## config.mk

```make
export PLATFORM = asap7
export DESIGN_NAME = led_pattern_engine_flat
export DESIGN_NICKNAME = d
export VERILOG_FILES = /design/src/rtl/led_pattern_if.sv /design/src/rtl/led_pattern_engine.sv /design/src/flat_wrapper.sv
export SDC_FILE = /design/constraint.sdc
export NUM_CORES = 1
export LEC_CHECK = 0
export BUFFER_PORTS_ARGS = -buffer_cell BUFx2_ASAP7_75t_R
export CAP_MARGIN = 20
export CORE_ASPECT_RATIO = 0.7
export CORE_MARGIN = 1
export CORE_UTILIZATION = 33
export CORNER = TC
export CTS_BUF_LIST = BUFx8_ASAP7_75t_R BUFx16f_ASAP7_75t_R
export CTS_CLUSTER_DIAMETER = 8
export DETAILED_ROUTE_END_ITERATION = 10
export PLACE_DENSITY = 0.57
export SYNTH_ARGS = -nofsm -noshare
export SYNTH_HDL_FRONTEND = slang
export SYNTH_SLANG_ARGS = --single-unit
```

## constraint.sdc

```tcl
# times in ps, capacitances in fF
create_clock -name clock -period 350 [get_ports clock]
set_input_delay 35 -clock clock [delete_from_list [all_inputs] [get_ports clock]]
set_output_delay 35 -clock clock [all_outputs]
set_load 2 [all_outputs]
```

## src/rtl/led_pattern_if.sv

```systemverilog
// ============================================================================
// Module      : led_pattern_if
// Description : Control/status bundle between the switch decode and the LED
//               pattern engine.
// Revision    : 1.0 - initial release
// ============================================================================
`default_nettype none

interface led_pattern_if #(
    parameter int N_LEDS = 4,
    parameter int N_CH   = 3,
    parameter int N_REF  = 4
);
    localparam int REF_W = (N_REF > 1) ? $clog2(N_REF) : 1;

    logic                     i_enable;
    logic [REF_W-1:0]         i_ref_sel;
    logic                     i_dir;
    logic [1:0]               i_mode;
    logic [N_CH-1:0]          i_color;
    logic [N_LEDS-1:0]        o_led;
    logic [N_LEDS*N_CH-1:0]   o_led_ch;
    logic                     o_tick;

    modport master (
        output i_enable, i_ref_sel, i_dir, i_mode, i_color,
        input  o_led, o_led_ch, o_tick
    );

    modport slave (
        input  i_enable, i_ref_sel, i_dir, i_mode, i_color,
        output o_led, o_led_ch, o_tick
    );
endinterface

`default_nettype wire

```

## src/rtl/led_pattern_engine.sv

```systemverilog
// ============================================================================
// Module      : led_pattern_engine
// Description : N-LED shift / flash / ping-pong / hold pattern generator with
//               run-time selectable step rate and colour-channel fan-out.
//               Optional macro LED_PING_PONG_EN enables the ping-pong mode.
// Revision    : 1.0 - initial release
// ============================================================================
`default_nettype none

module led_pattern_engine #(
    parameter int N_LEDS     = 4,
    parameter int N_CH       = 3,
    parameter int N_REF      = 4,
    parameter int BASE_LIMIT = 4
) (
    input  wire logic  clock,
    input  wire logic  i_ck_reset,
    led_pattern_if.slave bus
);
    localparam int REF_W = (N_REF > 1) ? $clog2(N_REF) : 1;
    localparam int CNT_W = $clog2(BASE_LIMIT << (N_REF - 1));
    localparam logic [N_LEDS-1:0] c_pat_one = N_LEDS'(1);

`ifdef LED_PING_PONG_EN
    typedef enum logic [1:0] {
        S_SHIFT = 2'd0,
        S_FLASH = 2'd1,
        S_PING  = 2'd2,
        S_HOLD  = 2'd3
    } state_t;
`else
    typedef enum logic [1:0] {
        S_SHIFT = 2'd0,
        S_FLASH = 2'd1,
        S_HOLD  = 2'd3
    } state_t;
`endif

    state_t              state_q, state_d, w_target;
    logic [1:0]          mode_q;
    logic [REF_W-1:0]    ref_q, ref_d;
    logic [CNT_W-1:0]    cnt_q, cnt_d;
    logic [N_LEDS-1:0]   pattern_q, pattern_d;
    logic                tick_q, tick_d;
    logic [REF_W-1:0]    w_sel;
    logic [31:0]         w_limit;
    logic                w_wrap;
`ifdef LED_PING_PONG_EN
    logic                bdir_q, bdir_d;
`endif

    function automatic logic [N_LEDS-1:0] rotate(input logic [N_LEDS-1:0] p,
                                                 input logic right);
        logic [N_LEDS-1:0] r;
        for (int i = 0; i < N_LEDS; i++) begin
            r[i] = right ? p[(i + 1) % N_LEDS] : p[(i + N_LEDS - 1) % N_LEDS];
        end
        return r;
    endfunction

    always_comb begin
        state_d   = state_q;
        ref_d     = ref_q;
        cnt_d     = cnt_q;
        pattern_d = pattern_q;
        tick_d    = 1'b0;
`ifdef LED_PING_PONG_EN
        bdir_d    = bdir_q;
`endif
        case (mode_q)
            2'b00:   w_target = S_SHIFT;
            2'b01:   w_target = S_FLASH;
`ifdef LED_PING_PONG_EN
            2'b10:   w_target = S_PING;
`endif
            default: w_target = S_HOLD;
        endcase

        w_sel   = (32'(bus.i_ref_sel) >= N_REF) ? REF_W'(N_REF - 1) : bus.i_ref_sel;
        w_limit = 32'(BASE_LIMIT) << w_sel;
        w_wrap  = (32'(cnt_q) == (w_limit - 32'd1));

        // Disabled means fully frozen, including pending mode/rate changes.
        if (bus.i_enable) begin
            ref_d = bus.i_ref_sel;
            if (w_target != state_q) begin
                state_d = w_target;
                cnt_d   = '0;
                case (w_target)
                    S_SHIFT: pattern_d = c_pat_one;
                    S_FLASH: pattern_d = '0;
`ifdef LED_PING_PONG_EN
                    S_PING: begin
                        pattern_d = c_pat_one;
                        bdir_d    = 1'b0;
                    end
`endif
                    default: ;
                endcase
`ifdef LED_PING_PONG_EN
                if (w_target == S_SHIFT) bdir_d = 1'b0;
`endif
            end else if (bus.i_ref_sel != ref_q) begin
                cnt_d = '0;
            end else if (w_wrap) begin
                cnt_d  = '0;
                tick_d = 1'b1;
                case (state_q)
                    S_SHIFT: pattern_d = rotate(pattern_q, bus.i_dir);
                    S_FLASH: pattern_d = ~pattern_q;
`ifdef LED_PING_PONG_EN
                    S_PING: begin
                        // End LEDs turn the bounce around on the same step.
                        if (N_LEDS > 1) begin
                            if (!bdir_q) begin
                                if (pattern_q[N_LEDS-1]) begin
                                    bdir_d    = 1'b1;
                                    pattern_d = pattern_q >> 1;
                                end else begin
                                    pattern_d = pattern_q << 1;
                                end
                            end else if (pattern_q[0]) begin
                                bdir_d    = 1'b0;
                                pattern_d = pattern_q << 1;
                            end else begin
                                pattern_d = pattern_q >> 1;
                            end
                        end
                    end
`endif
                    default: ;
                endcase
            end else begin
                cnt_d = cnt_q + 1'b1;
            end
        end
    end

    always_ff @(posedge clock) begin
        if (i_ck_reset) begin
            state_q   <= S_SHIFT;
            mode_q    <= 2'b00;
            ref_q     <= bus.i_ref_sel;
            cnt_q     <= '0;
            pattern_q <= c_pat_one;
            tick_q    <= 1'b0;
`ifdef LED_PING_PONG_EN
            bdir_q    <= 1'b0;
`endif
        end else begin
            state_q   <= state_d;
            mode_q    <= bus.i_mode;
            ref_q     <= ref_d;
            cnt_q     <= cnt_d;
            pattern_q <= pattern_d;
            tick_q    <= tick_d;
`ifdef LED_PING_PONG_EN
            bdir_q    <= bdir_d;
`endif
        end
    end

    assign bus.o_led  = pattern_q;
    assign bus.o_tick = tick_q;

    for (genvar c = 0; c < N_CH; c++) begin : g_ch
        assign bus.o_led_ch[c*N_LEDS +: N_LEDS] = pattern_q & {N_LEDS{bus.i_color[c]}};
    end

endmodule

`default_nettype wire

```

## src/flat_wrapper.sv

```systemverilog
// flat-port wrapper written by rule: the top's interface ports become plain ports
module led_pattern_engine_flat 
#(
    parameter int N_LEDS     = 4,
    parameter int N_CH       = 3,
    parameter int N_REF      = 4,
    parameter int BASE_LIMIT = 4
)
  (clock, i_ck_reset, bus_i_enable, bus_i_ref_sel, bus_i_dir, bus_i_mode, bus_i_color, bus_o_led, bus_o_led_ch, bus_o_tick);
  led_pattern_if #(.N_LEDS(N_LEDS), .N_CH(N_CH), .N_REF(N_REF)) bus_i ();
  input  wire logic clock;
  input  wire logic i_ck_reset;
  input wire logic [$bits(bus_i.i_enable)-1:0] bus_i_enable;
  input wire logic [$bits(bus_i.i_ref_sel)-1:0] bus_i_ref_sel;
  input wire logic [$bits(bus_i.i_dir)-1:0] bus_i_dir;
  input wire logic [$bits(bus_i.i_mode)-1:0] bus_i_mode;
  input wire logic [$bits(bus_i.i_color)-1:0] bus_i_color;
  output wire logic [$bits(bus_i.o_led)-1:0] bus_o_led;
  output wire logic [$bits(bus_i.o_led_ch)-1:0] bus_o_led_ch;
  output wire logic [$bits(bus_i.o_tick)-1:0] bus_o_tick;
  assign bus_i.i_enable = bus_i_enable;
  assign bus_i.i_ref_sel = bus_i_ref_sel;
  assign bus_i.i_dir = bus_i_dir;
  assign bus_i.i_mode = bus_i_mode;
  assign bus_i.i_color = bus_i_color;
  assign bus_o_led = bus_i.o_led;
  assign bus_o_led_ch = bus_i.o_led_ch;
  assign bus_o_tick = bus_i.o_tick;
  led_pattern_engine #(.N_LEDS(N_LEDS), .N_CH(N_CH), .N_REF(N_REF), .BASE_LIMIT(BASE_LIMIT)) u_core (.clock(clock), .i_ck_reset(i_ck_reset), .bus(bus_i));
endmodule
```

==> results of run 1 <==
[logic make-up (layout without fill, tap and decap cells)]
| family | Yosys count | in the layout | synth area share [%] |
|---|---|---|---|
| AND/OR/NAND/NOR | 56 | 56 | 29.99 |
| AO/OA/AOI/OAI | 42 | 42 | 27.97 |
| buffers and inverters | 25 | 48 | 8.593 |
| flip-flops | 16 | 16 | 26.96 |
| XOR/XNOR | 7 | 7 | 6.487 |
[routing by layer]
metal	global-route usage [%]	vias to the layer above	wire length [µm]
M2	11.54	676	143
M3	8.475	88	141
M5	1.466	0	16
M1	-	552	-
M6	0	0	0
M7	0	-	0
M4	1.915	23	25
[flip-flops by register name, summed over array words and instances, names as in the netlist]
register           count
u_core.state_q         2
u_core.ref_q           2
u_core.bus.o_led       4
u_core.cnt_q           5
u_core.bus.o_tick      1
u_core.mode_q          2
[cell type report]
cell class | count | area, µm²
inverters | 17 | 0.7436
multi-input cells | 105 | 11.15
well taps | 44 | 1.283
repair buffers | 27 | 1.968
flip-flops and latches | 16 | 4.666
clock buffers | 4 | 0.6998
fillers | 273 | 30.49
[worst reg2reg max path, stage by stage (launching register included)]
cell and delay (ps):
DFFHQNx1 72, NOR3x1 30, OR5x1 52, AO31x2 25, AO21x1 27, AO32x1 34
[power groups by stage]
stage	logic, W	registers, W	clock network, W
after detailed placement	0.0000345	0.0000619	0
final	0.0000345	0.0000604	0.0000567
after global placement	0.0000345	0.0000618	0
after floorplan	0.0000298	0.0000606	0
after global routing	0.0000362	0.0000606	0.0000584
after CTS	0.0000346	0.0000604	0.0000577
[per-stage QoR]
| step | hold slack [ps] | cell area, µm² | setup WS, ps | instances |
|---|---|---|---|---|
| 2_1_floorplan | 31.47 | 17.31 | 106.7 | 146 |
| 3_3_place_gp | 56.15 | 19.81 | 110.2 | 209 |
| 3_5_place_dp | 56.32 | 19.81 | 104.3 | 209 |
| 4_1_cts | 8.482 | 20.51 | 104.4 | 213 |
| 5_1_grt | 9.327 | 20.51 | 97.61 | 213 |
| 6_report | 7.854 | 20.51 | 105.4 | 213 |
[worst min path at each step]
stage | start | to | slack (ps) | cells past startpoint
6_report | i_ck_reset | u_core.state_q[0]$_SDFFE_PP0P_ | 8 | 2
5_1_grt | bus_i_mode[0] | u_core.mode_q[0]$_SDFF_PP0_ | 9 | 2
4_1_cts | i_ck_reset | u_core.state_q[0]$_SDFFE_PP0P_ | 8 | 2
3_5_place_dp | i_ck_reset | u_core.state_q[0]$_SDFFE_PP0P_ | 56 | 2
3_3_place_gp | i_ck_reset | u_core.state_q[0]$_SDFFE_PP0P_ | 56 | 2
2_1_floorplan | i_ck_reset | u_core.state_q[0]$_SDFFE_PP0P_ | 31 | 1
[synthesized netlist by cell type]
master / n / area [µm²]
AND4x1: 6 / 0.6124
AND2x2: 22 / 1.925
BUFx6f: 2 / 0.2916
AO221x1: 1 / 0.1458
NAND2x1: 6 / 0.5249
AOI211x1: 2 / 0.3499
NOR3x1: 2 / 0.3208
OR5x1: 1 / 0.1166
OR2x2: 3 / 0.2624
OAI21x1: 1 / 0.1166
AO32x1: 7 / 0.8165
AND3x1: 5 / 0.4374
XNOR2x2: 4 / 0.6415
XOR2x2: 3 / 0.4811
OA211x2: 2 / 0.2333
OR4x1: 2 / 0.2041
DFFHQNx1: 16 / 4.666
NOR2x1: 6 / 0.5249
BUFx3: 1 / 0.08748
AO21x1: 15 / 1.312
OA21x2: 7 / 0.7144
AO31x2: 2 / 0.4666
INVx1: 17 / 0.7436
OA31x2: 1 / 0.2187
BUFx2: 5 / 0.3645
OR3x1: 3 / 0.2624
AOI21x1: 4 / 0.4666
==> impl_metrics.yaml, run 1 <==
logic_synthesis:
  postSynthAreaPerCell_um2: 0.1185
  ys_seq_area_share_pct: 26.96
  ys_warn_count: 1
  ys_types: 27
  synthesis.nets: 157
  synthCells: 146
  ys_ff_latch: 16
  syn_area_um2: 17.31
die:
  die_x_um: 10.66
  die_area_um2: 85.87
  pin_count: 28
  fp-row-count: 22
  core-area_um2: 51.00
  start_util_pct: 33.93
  die_y_um: 8.059
sta:
  clock_skew_ps: 1.763
  drv_slew: 0
  rsz0062_at_grt: "false"
  tns_ps: 0
  fmax_ghz: 4.088
  final.period_utilization_pct: 69.88
  setup_viol: 0
  worst_pin_slew_ps: 74.12
  post-route-min-period_ps: 244.6
  hold_violations: 0
  slew_headroom_pct: 76.84
critical_path:
  critical_path.top_delay_family: "compound AO/OA/AOI/OAI gates"
  r2r_start: "u_core.cnt_q[2]$_SDFFE_PP0P_"
  path_cells: "NOR3x1 > OR5x1 > AO31x2 > AO21x1 > AO32x1"
  crit_start: "u_core.cnt_q[2]$_SDFFE_PP0P_"
  reg2reg_depth: 5
  crit_arrival_ps: 284
  path_depth: 5
  regToRegSetupSlack_ps: 105
  path_max_fanout: 5
  worst-path-buf-inv: 0
  crit_path_max_incr_delay_ps: 72
  end_kind: "flop"
  critPathLaunchType: "flop"
  cp.required_ps: 389
  endpoint: "u_core.bus.o_led[3]$_SDFFE_PP0P_"
  r2r-end: "u_core.bus.o_led[3]$_SDFFE_PP0P_"
  path_class: "reg -> reg"
  critPathSlowestCell: "DFFHQNx1"
global_route:
  grt_pass1_wl_um: 543
  gr-usage-all-layers_pct: 4.773
  grt_pass1_vias: 1225
  grt_max_degree: 12
  grt_remaining_overflow: 0
pwr:
  leakage_nw: 18.13
  seq_power_share_pct: 39.8
  power.switching_w: 0.00003809
  p_int_w: 0.0001135
  p_per_area_nw_per_um2: 7391
  pwr-share-clk_pct: 37.4
  peakVddDrop_v: 0.003619
  power_w: 0.0001516
  switching_share_pct: 25.12
  power.share.combinational_pct: 22.8
final_layout:
  layout-drive-gt1-share_pct: 44.38
  final_common_cell: "BUFx2"
  final_util_pct: 40.22
  layout_common_cells: "BUFx2, AND2x2, INVx1"
  area_growth_pct: 18.54
  final_net_count: 181
  diodes: 0
clocking:
  clock_path_buffers: 2
  cts.reportedPaths.clkPinSlew_ps: 14
  postCtsSetupRepairBufs: 0
  cts_hold_buffers: 0
  clk-insertion-delay-late_ps: 44
  cts_resized: 0
  clock_sinks: 16
  cts_buffers: 3
  htreeDepth: 1
  cts_tree: "built"
  cts-root-buf: "BUFx8"
routing:
  routed_wl_um: 326
  wl_per_cell_um: 1.531
  firstDrtPassIters: 4
  via_per_inst: 6.286
  drtIter0Drc: 30
  detail-route-antenna-nets: 0
  vias: 1339
  drc_errors: 0
placed_design:
  gp_congestion: 0.5564
  dp_hpwl_um: 266
  place.port_buffers: 27
outcome:
  outcome: "finished, final reports clean"
flow_run:
  maxCapViolCount: 0
worst_hold_path:
  min_path_type: "in -> reg"
No activity file was read; power rests on OpenSTA's default activity.
==> inputs of run 2 (changes only) <==
--- a/config.mk
+++ b/config.mk
@@ -14,7 +14,7 @@
 export CTS_BUF_LIST = BUFx8_ASAP7_75t_R BUFx16f_ASAP7_75t_R
 export CTS_CLUSTER_DIAMETER = 8
 export DETAILED_ROUTE_END_ITERATION = 10
-export PLACE_DENSITY = 0.57
+export PLACE_DENSITY = 0.59
 export SYNTH_ARGS = -nofsm -noshare
 export SYNTH_HDL_FRONTEND = slang
 export SYNTH_SLANG_ARGS = --single-unit
==> constraint.sdc (replaced) <==
# times in ps, capacitances in fF
create_clock -name clock -period 220 [get_ports clock]
set_input_delay 22 -clock clock [delete_from_list [all_inputs] [get_ports clock]]
set_output_delay 22 -clock clock [all_outputs]
set_load 2 [all_outputs]
==> run 2 against run 1 <==
The flow now finishes with violations (setup timing). Clock skew is 0.25 ps lower. Sequential power is 57% higher. Largest power group unchanged. Via count is 10% higher. Worst setup slack worse by 110 ps. Global-route usage is 0.94 points higher. Fmax is 7.6% higher.
==> impl_metrics.yaml, run 2 (synthesized netlist as in run 1, its figures left out) <==
outcome:
  outcome: "finished, violations left"
  violations: "setup timing"
pwr:
  peakVddDrop_v: 0.005021
  leakage_nw: 23.06
  p_per_area_nw_per_um2: 10930
final_layout:
  final_net_count: 212
  layout-drive-gt1-share_pct: 54.50
  area_growth_pct: 35.47
  final_common_cell: "BUFx2"
  regMostFlops: "u_core.cnt_q"
  largest_reg_flops: 5
  diodes: 0
  layout_common_cells: "BUFx2, BUFx3, AND2x2"
  design_area_um2: 23.44
placed_design:
  dp_hpwl_um: 300
  place_area_um2: 21.99
  place.port_buffers: 27
  place_ws_ps: -13.90
  gp_congestion: 0.5960
critical_path:
  end_kind: "flop"
  path_class: "reg -> reg"
  critPathLaunchType: "flop"
  crit_arrival_ps: 267
  path_cells: "XNOR2x2 > OR5x1 > AO31x2 > AO21x2 > AO221x1"
  path_max_fanout: 4
  reg2reg_depth: 5
  crit_path_max_incr_delay_ps: 56
  critPathSlowestCell: "DFFHQNx1"
  cp.required_ps: 260
sta:
  drv_slew: 0
  worst_pin_slew_ps: 74.31
  slew_headroom_pct: 76.78
  rsz0062_at_grt: "true"
  tns_ps: -29.87
  final.period_utilization_pct: 103.3
  holdWs_ps: 10.18
  hold_violations: 0
  clock_skew_ps: 1.517
  finalWorstSetupSlack_ps: -7.319
  post-route-min-period_ps: 227.3
  fmax_ghz: 4.399
  setup_viol: 5
worst_hold_path:
  min_path_type: "in -> reg"
  hold_depth: 3
die:
  fp-row-count: 22
  start_util_pct: 33.93
  core-area_um2: 51.00
  pin_count: 28
  die_area_um2: 85.87
  die_x_um: 10.66
  die_y_um: 8.059
flow_run:
  maxCapViolCount: 0
clocking:
  clock_path_buffers: 2
  htreeDepth: 1
  cts.reportedPaths.clkPinSlew_ps: 13
  clock_sinks: 16
  cts_buffers: 3
  cts-root-buf: "BUFx8"
  clk-insertion-delay-late_ps: 44
  cts_tree: "built"
global_route:
  grt_pass1_vias: 1475
  grt_remaining_overflow: 0
  grt_pass1_wl_um: 639
  grt_max_degree: 11
  gr-usage-all-layers_pct: 5.711
routing:
  detail-route-antenna-nets: 0
  vias: 1476
  via_per_inst: 6.049
  routed_wl_um: 369
  drc_errors: 0
  wl_per_cell_um: 1.512
  firstDrtPassIters: 3
  drtIter0Drc: 19
[run 2: changes by cell type in the layout (fill, tap and decap cells not counted), sizes merged]
cell / delta
BUF: +31
[run 2: area by class of cell]
type / instances / area [µm²]
clock buffer: 4 / 0.6998
fill: 280 / 27.56
inverter: 17 / 0.7582
multi-input combinational: 105 / 11.34
sequential: 16 / 4.666
tap: 44 / 1.283
timing repair buffer: 58 / 4.695
[run 2: through the flow]
step                power [W]  utilization [%]  cells
floorplan           0.0001439                -    146
global placement    0.0001621            43.11    233
finish              0.0002562            45.97    244
CTS                 0.0002565            45.65    243
global route        0.0002648            45.97    244
detailed placement  0.0001628            43.11    233
[run 2: what timing repair did]
action / 4_1_cts / 5_1_grt
hold endpoints to repair: 3 / 0
resized for setup: 1 / 2
pin swaps: 4 / 5
gates cloned: 0 / 0
setup buffers: 3 / 1
hold buffers: 3 / 0
endpoints found under the setup margin: 4 / 9
[run 2: routing by layer]
metal  global-route usage [%]  wire length, µm  up-vias
M7                          0                0        -
M6                          0                0        0
M5                      1.320               18        0
M4                      2.058               24       27
M3                      11.48              178       61
M2                      12.83              148      774
M1                          -                -      614
[run 2: where the power goes]
part | internal (W) | leakage [nW] | switching [W] | total [W]
Combinational | 0.0000392 | 18.5 | 0.0000314 | 0.0000706
Sequential | 0.0000909 | 3.56 | 0.00000393 | 0.0000948
Clock | 0.0000614 | 0.955 | 0.0000293 | 0.0000907
Total | 0.000192 | 23.1 | 0.0000646 | 0.000256
[run 2: worst paths after layout]
check,start,to,slack [ps]
max,u_core.ref_q[1]$_DFFE_PP_,u_core.bus.o_led[0]$_SDFFE_PP1P_,-7
min,i_ck_reset,u_core.state_q[0]$_SDFFE_PP0P_,10
max reg2reg,u_core.ref_q[1]$_DFFE_PP_,u_core.bus.o_led[0]$_SDFFE_PP1P_,-7
min reg2reg,u_core.cnt_q[0]$_SDFFE_PP0P_,u_core.cnt_q[0]$_SDFFE_PP0P_,80
[run 2: critical path: cells and delay by family, from the launching register on]
family / cells / cell delay [ps]
compound gates: 3 / 84
simple gates: 1 / 46
xor+xnor: 1 / 37
flops: 1 / 56
==> inputs of run 3 (changes only) <==
--- a/config.mk
+++ b/config.mk
@@ -7,6 +7,8 @@
 export LEC_CHECK = 0
 export BUFFER_PORTS_ARGS = -buffer_cell BUFx2_ASAP7_75t_R
 export CAP_MARGIN = 20
+export CELL_PAD_IN_SITES_DETAIL_PLACEMENT = 1
+export CELL_PAD_IN_SITES_GLOBAL_PLACEMENT = 1
 export CORE_ASPECT_RATIO = 0.7
 export CORE_MARGIN = 1
 export CORE_UTILIZATION = 33
@@ -14,7 +16,7 @@
 export CTS_BUF_LIST = BUFx8_ASAP7_75t_R BUFx16f_ASAP7_75t_R
 export CTS_CLUSTER_DIAMETER = 8
 export DETAILED_ROUTE_END_ITERATION = 10
-export PLACE_DENSITY = 0.59
+export PLACE_DENSITY = 0.72
 export SYNTH_ARGS = -nofsm -noshare
 export SYNTH_HDL_FRONTEND = slang
 export SYNTH_SLANG_ARGS = --single-unit
==> constraint.sdc (replaced) <==
# times in ps, capacitances in fF
create_clock -name clock -period 220 [get_ports clock]
set_input_delay 22 -clock clock [delete_from_list [all_inputs] [get_ports clock]]
set_output_delay 22 -clock clock [all_outputs]
set_load 1 [all_outputs]
==> run 3 against run 2 <==
The run still ends with setup timing unresolved. Utilization fell by 0.94 points. First-iteration DRC count down 47%. Flip-flop and latch count is the same. Via count fell by 0.54%. Critical path depth unchanged. Die area did not move. Sequential share of layout area is 0.42 points higher. Clock power is 1% lower. Largest power group unchanged.
==> impl_metrics.yaml, run 3 (synthesized netlist as in run 1, its figures left out) <==
final_layout:
  area_growth_pct: 32.69
  regMostFlops: "u_core.cnt_q"
  stdcell_count: 240
  layout_common_cells: "BUFx2, AND2x2, BUFx3"
  layout-drive-gt1-share_pct: 52.55
  diodes: 0
  largest_reg_flops: 5
  final_net_count: 208
  final_common_cell: "BUFx2"
  design_area_um2: 22.96
sta:
  finalWorstSetupSlack_ps: -16.00
  tns_ps: -65.66
  hold_violations: 0
  post-route-min-period_ps: 236.0
  worst_pin_slew_ps: 73.48
  setup_viol: 5
  rsz0062_at_grt: "true"
  slew_headroom_pct: 77.04
  holdWs_ps: 9.853
  drv_slew: 0
  final.period_utilization_pct: 107.3
  fmax_ghz: 4.237
  clock_skew_ps: 2.039
pwr:
  p_per_area_nw_per_um2: 10850
  peakVddDrop_v: 0.004095
  leakage_nw: 22.58
  power_w: 0.0002491
routing:
  detail-route-antenna-nets: 0
  drc_errors: 0
  vias: 1468
  wl_per_cell_um: 1.683
  firstDrtPassIters: 2
  routed_wl_um: 404
  drtIter0Drc: 10
  via_per_inst: 6.117
worst_hold_path:
  min_path_type: "in -> reg"
  hold_depth: 3
  hold_end: "u_core.state_q[0]$_SDFFE_PP0P_"
  hold_start: "i_ck_reset"
clocking:
  cts_buffers: 3
  htreeDepth: 1
  clock_path_buffers: 2
  cts-root-buf: "BUFx8"
  cts_tree: "built"
  clock_sinks: 16
  clk-insertion-delay-late_ps: 44
  cts.reportedPaths.clkPinSlew_ps: 14
critical_path:
  end_kind: "flop"
  path_class: "reg -> reg"
  r2r_start: "u_core.ref_q[0]$_DFFE_PP_"
  critPathLaunchType: "flop"
  cp.required_ps: 259
  regToRegSetupSlack_ps: -16
  reg2reg_depth: 5
  crit_arrival_ps: 275
  path_max_fanout: 4
  r2r-end: "u_core.bus.o_led[0]$_SDFFE_PP1P_"
die:
  core-area_um2: 51.00
  die_area_um2: 85.87
  die_x_um: 10.66
  pin_count: 28
  start_util_pct: 33.93
  die_y_um: 8.059
  fp-row-count: 22
placed_design:
  dp_cells: 229
  place.port_buffers: 27
  dp_hpwl_um: 337.1
  gp_congestion: 0.5355
  place_area_um2: 21.70
global_route:
  grt_pass1_wl_um: 666
  grt_use_m2_pct: 13.71
  grt_remaining_overflow: 0
  grtUsagem3_pct: 11.99
  gr-usage-all-layers_pct: 5.988
  grt-busiest-layer: "M2"
  grt_util_m4_pct: 2.202
  grt_pass1_vias: 1471
  grt_max_degree: 11
outcome:
  outcome: "finished, violations left"
  violations: "setup timing"
flow_run:
  maxCapViolCount: 0
## run 3: cell count changes in the layout (fill, tap and decap cells not counted)
cell    before  now
BUFx6f       1    2
AND2x2      21   22
AND2x4       1    0
AO21x1      14   15
AND3x1       4    5
AO21x2       1    0
BUFx3       27   22
AND3x4       1    0
## run 3: cell type report
cell class	instances	area, µm²
Clock buffer	4	0.6998
Fill cell	355	28.04
Inverter	17	0.7582
Multi-Input combinational cell	105	11.15
Sequential cell	16	4.666
Tap cell	44	1.283
Timing Repair Buffer	54	4.403
## run 3: worst max path at each step
stage | startpoint | to | slack [ps]
floorplan | u_core.cnt_q[0]$_SDFFE_PP0P_ | u_core.bus.o_led[0]$_SDFFE_PP1P_ | -14
global placement | u_core.ref_q[1]$_DFFE_PP_ | u_core.bus.o_led[0]$_SDFFE_PP1P_ | -11
detailed placement | u_core.ref_q[1]$_DFFE_PP_ | u_core.bus.o_led[0]$_SDFFE_PP1P_ | -15
CTS | u_core.ref_q[1]$_DFFE_PP_ | u_core.bus.o_led[1]$_SDFFE_PP0P_ | -16
global route | u_core.ref_q[0]$_DFFE_PP_ | u_core.bus.o_led[0]$_SDFFE_PP1P_ | -21
finish | u_core.ref_q[0]$_DFFE_PP_ | u_core.bus.o_led[0]$_SDFFE_PP1P_ | -16
## run 3: critical path, stage by stage, from the launching register on
cell	delay [ps]
DFFHQNx1	61
XNOR2x2	39
OR5x1	46
AO31x2	24
AO21x1	28
AO221x1	33
## run 3: where the power goes
group          internal, W  leakage (nW)  switching (W)
combinational    0.0000354          18.1      0.0000290
sequential       0.0000909          3.56     0.00000432
clock            0.0000614         0.955      0.0000281
## run 3: layer usage
| layer | vias up | routed length, µm |
|---|---|---|
| M1 | 606 | - |
| M2 | 787 | 174 |
| M3 | 50 | 193 |
| M4 | 25 | 21 |
| M5 | 0 | 14 |
| M6 | 0 | 0 |
| M7 | - | 0 |
## run 3: stage by stage
step	utilization (%)	setup slack, ps
after floorplan	-	-14.25
after global placement	42.54	-10.94
after detailed placement	42.54	-15.20
after CTS	44.51	-16.50
after global routing	45.03	-20.84
final	45.03	-16.00
## run 3: what timing repair did
item | in CTS | in global routing
pin swaps | 2 | 8
resized for setup | 0 | 0
endpoints found under the setup margin | 5 | 8
hold buffers | 3 | 0
setup buffers | 1 | 3
endpoints found under the hold margin | 3 | 0
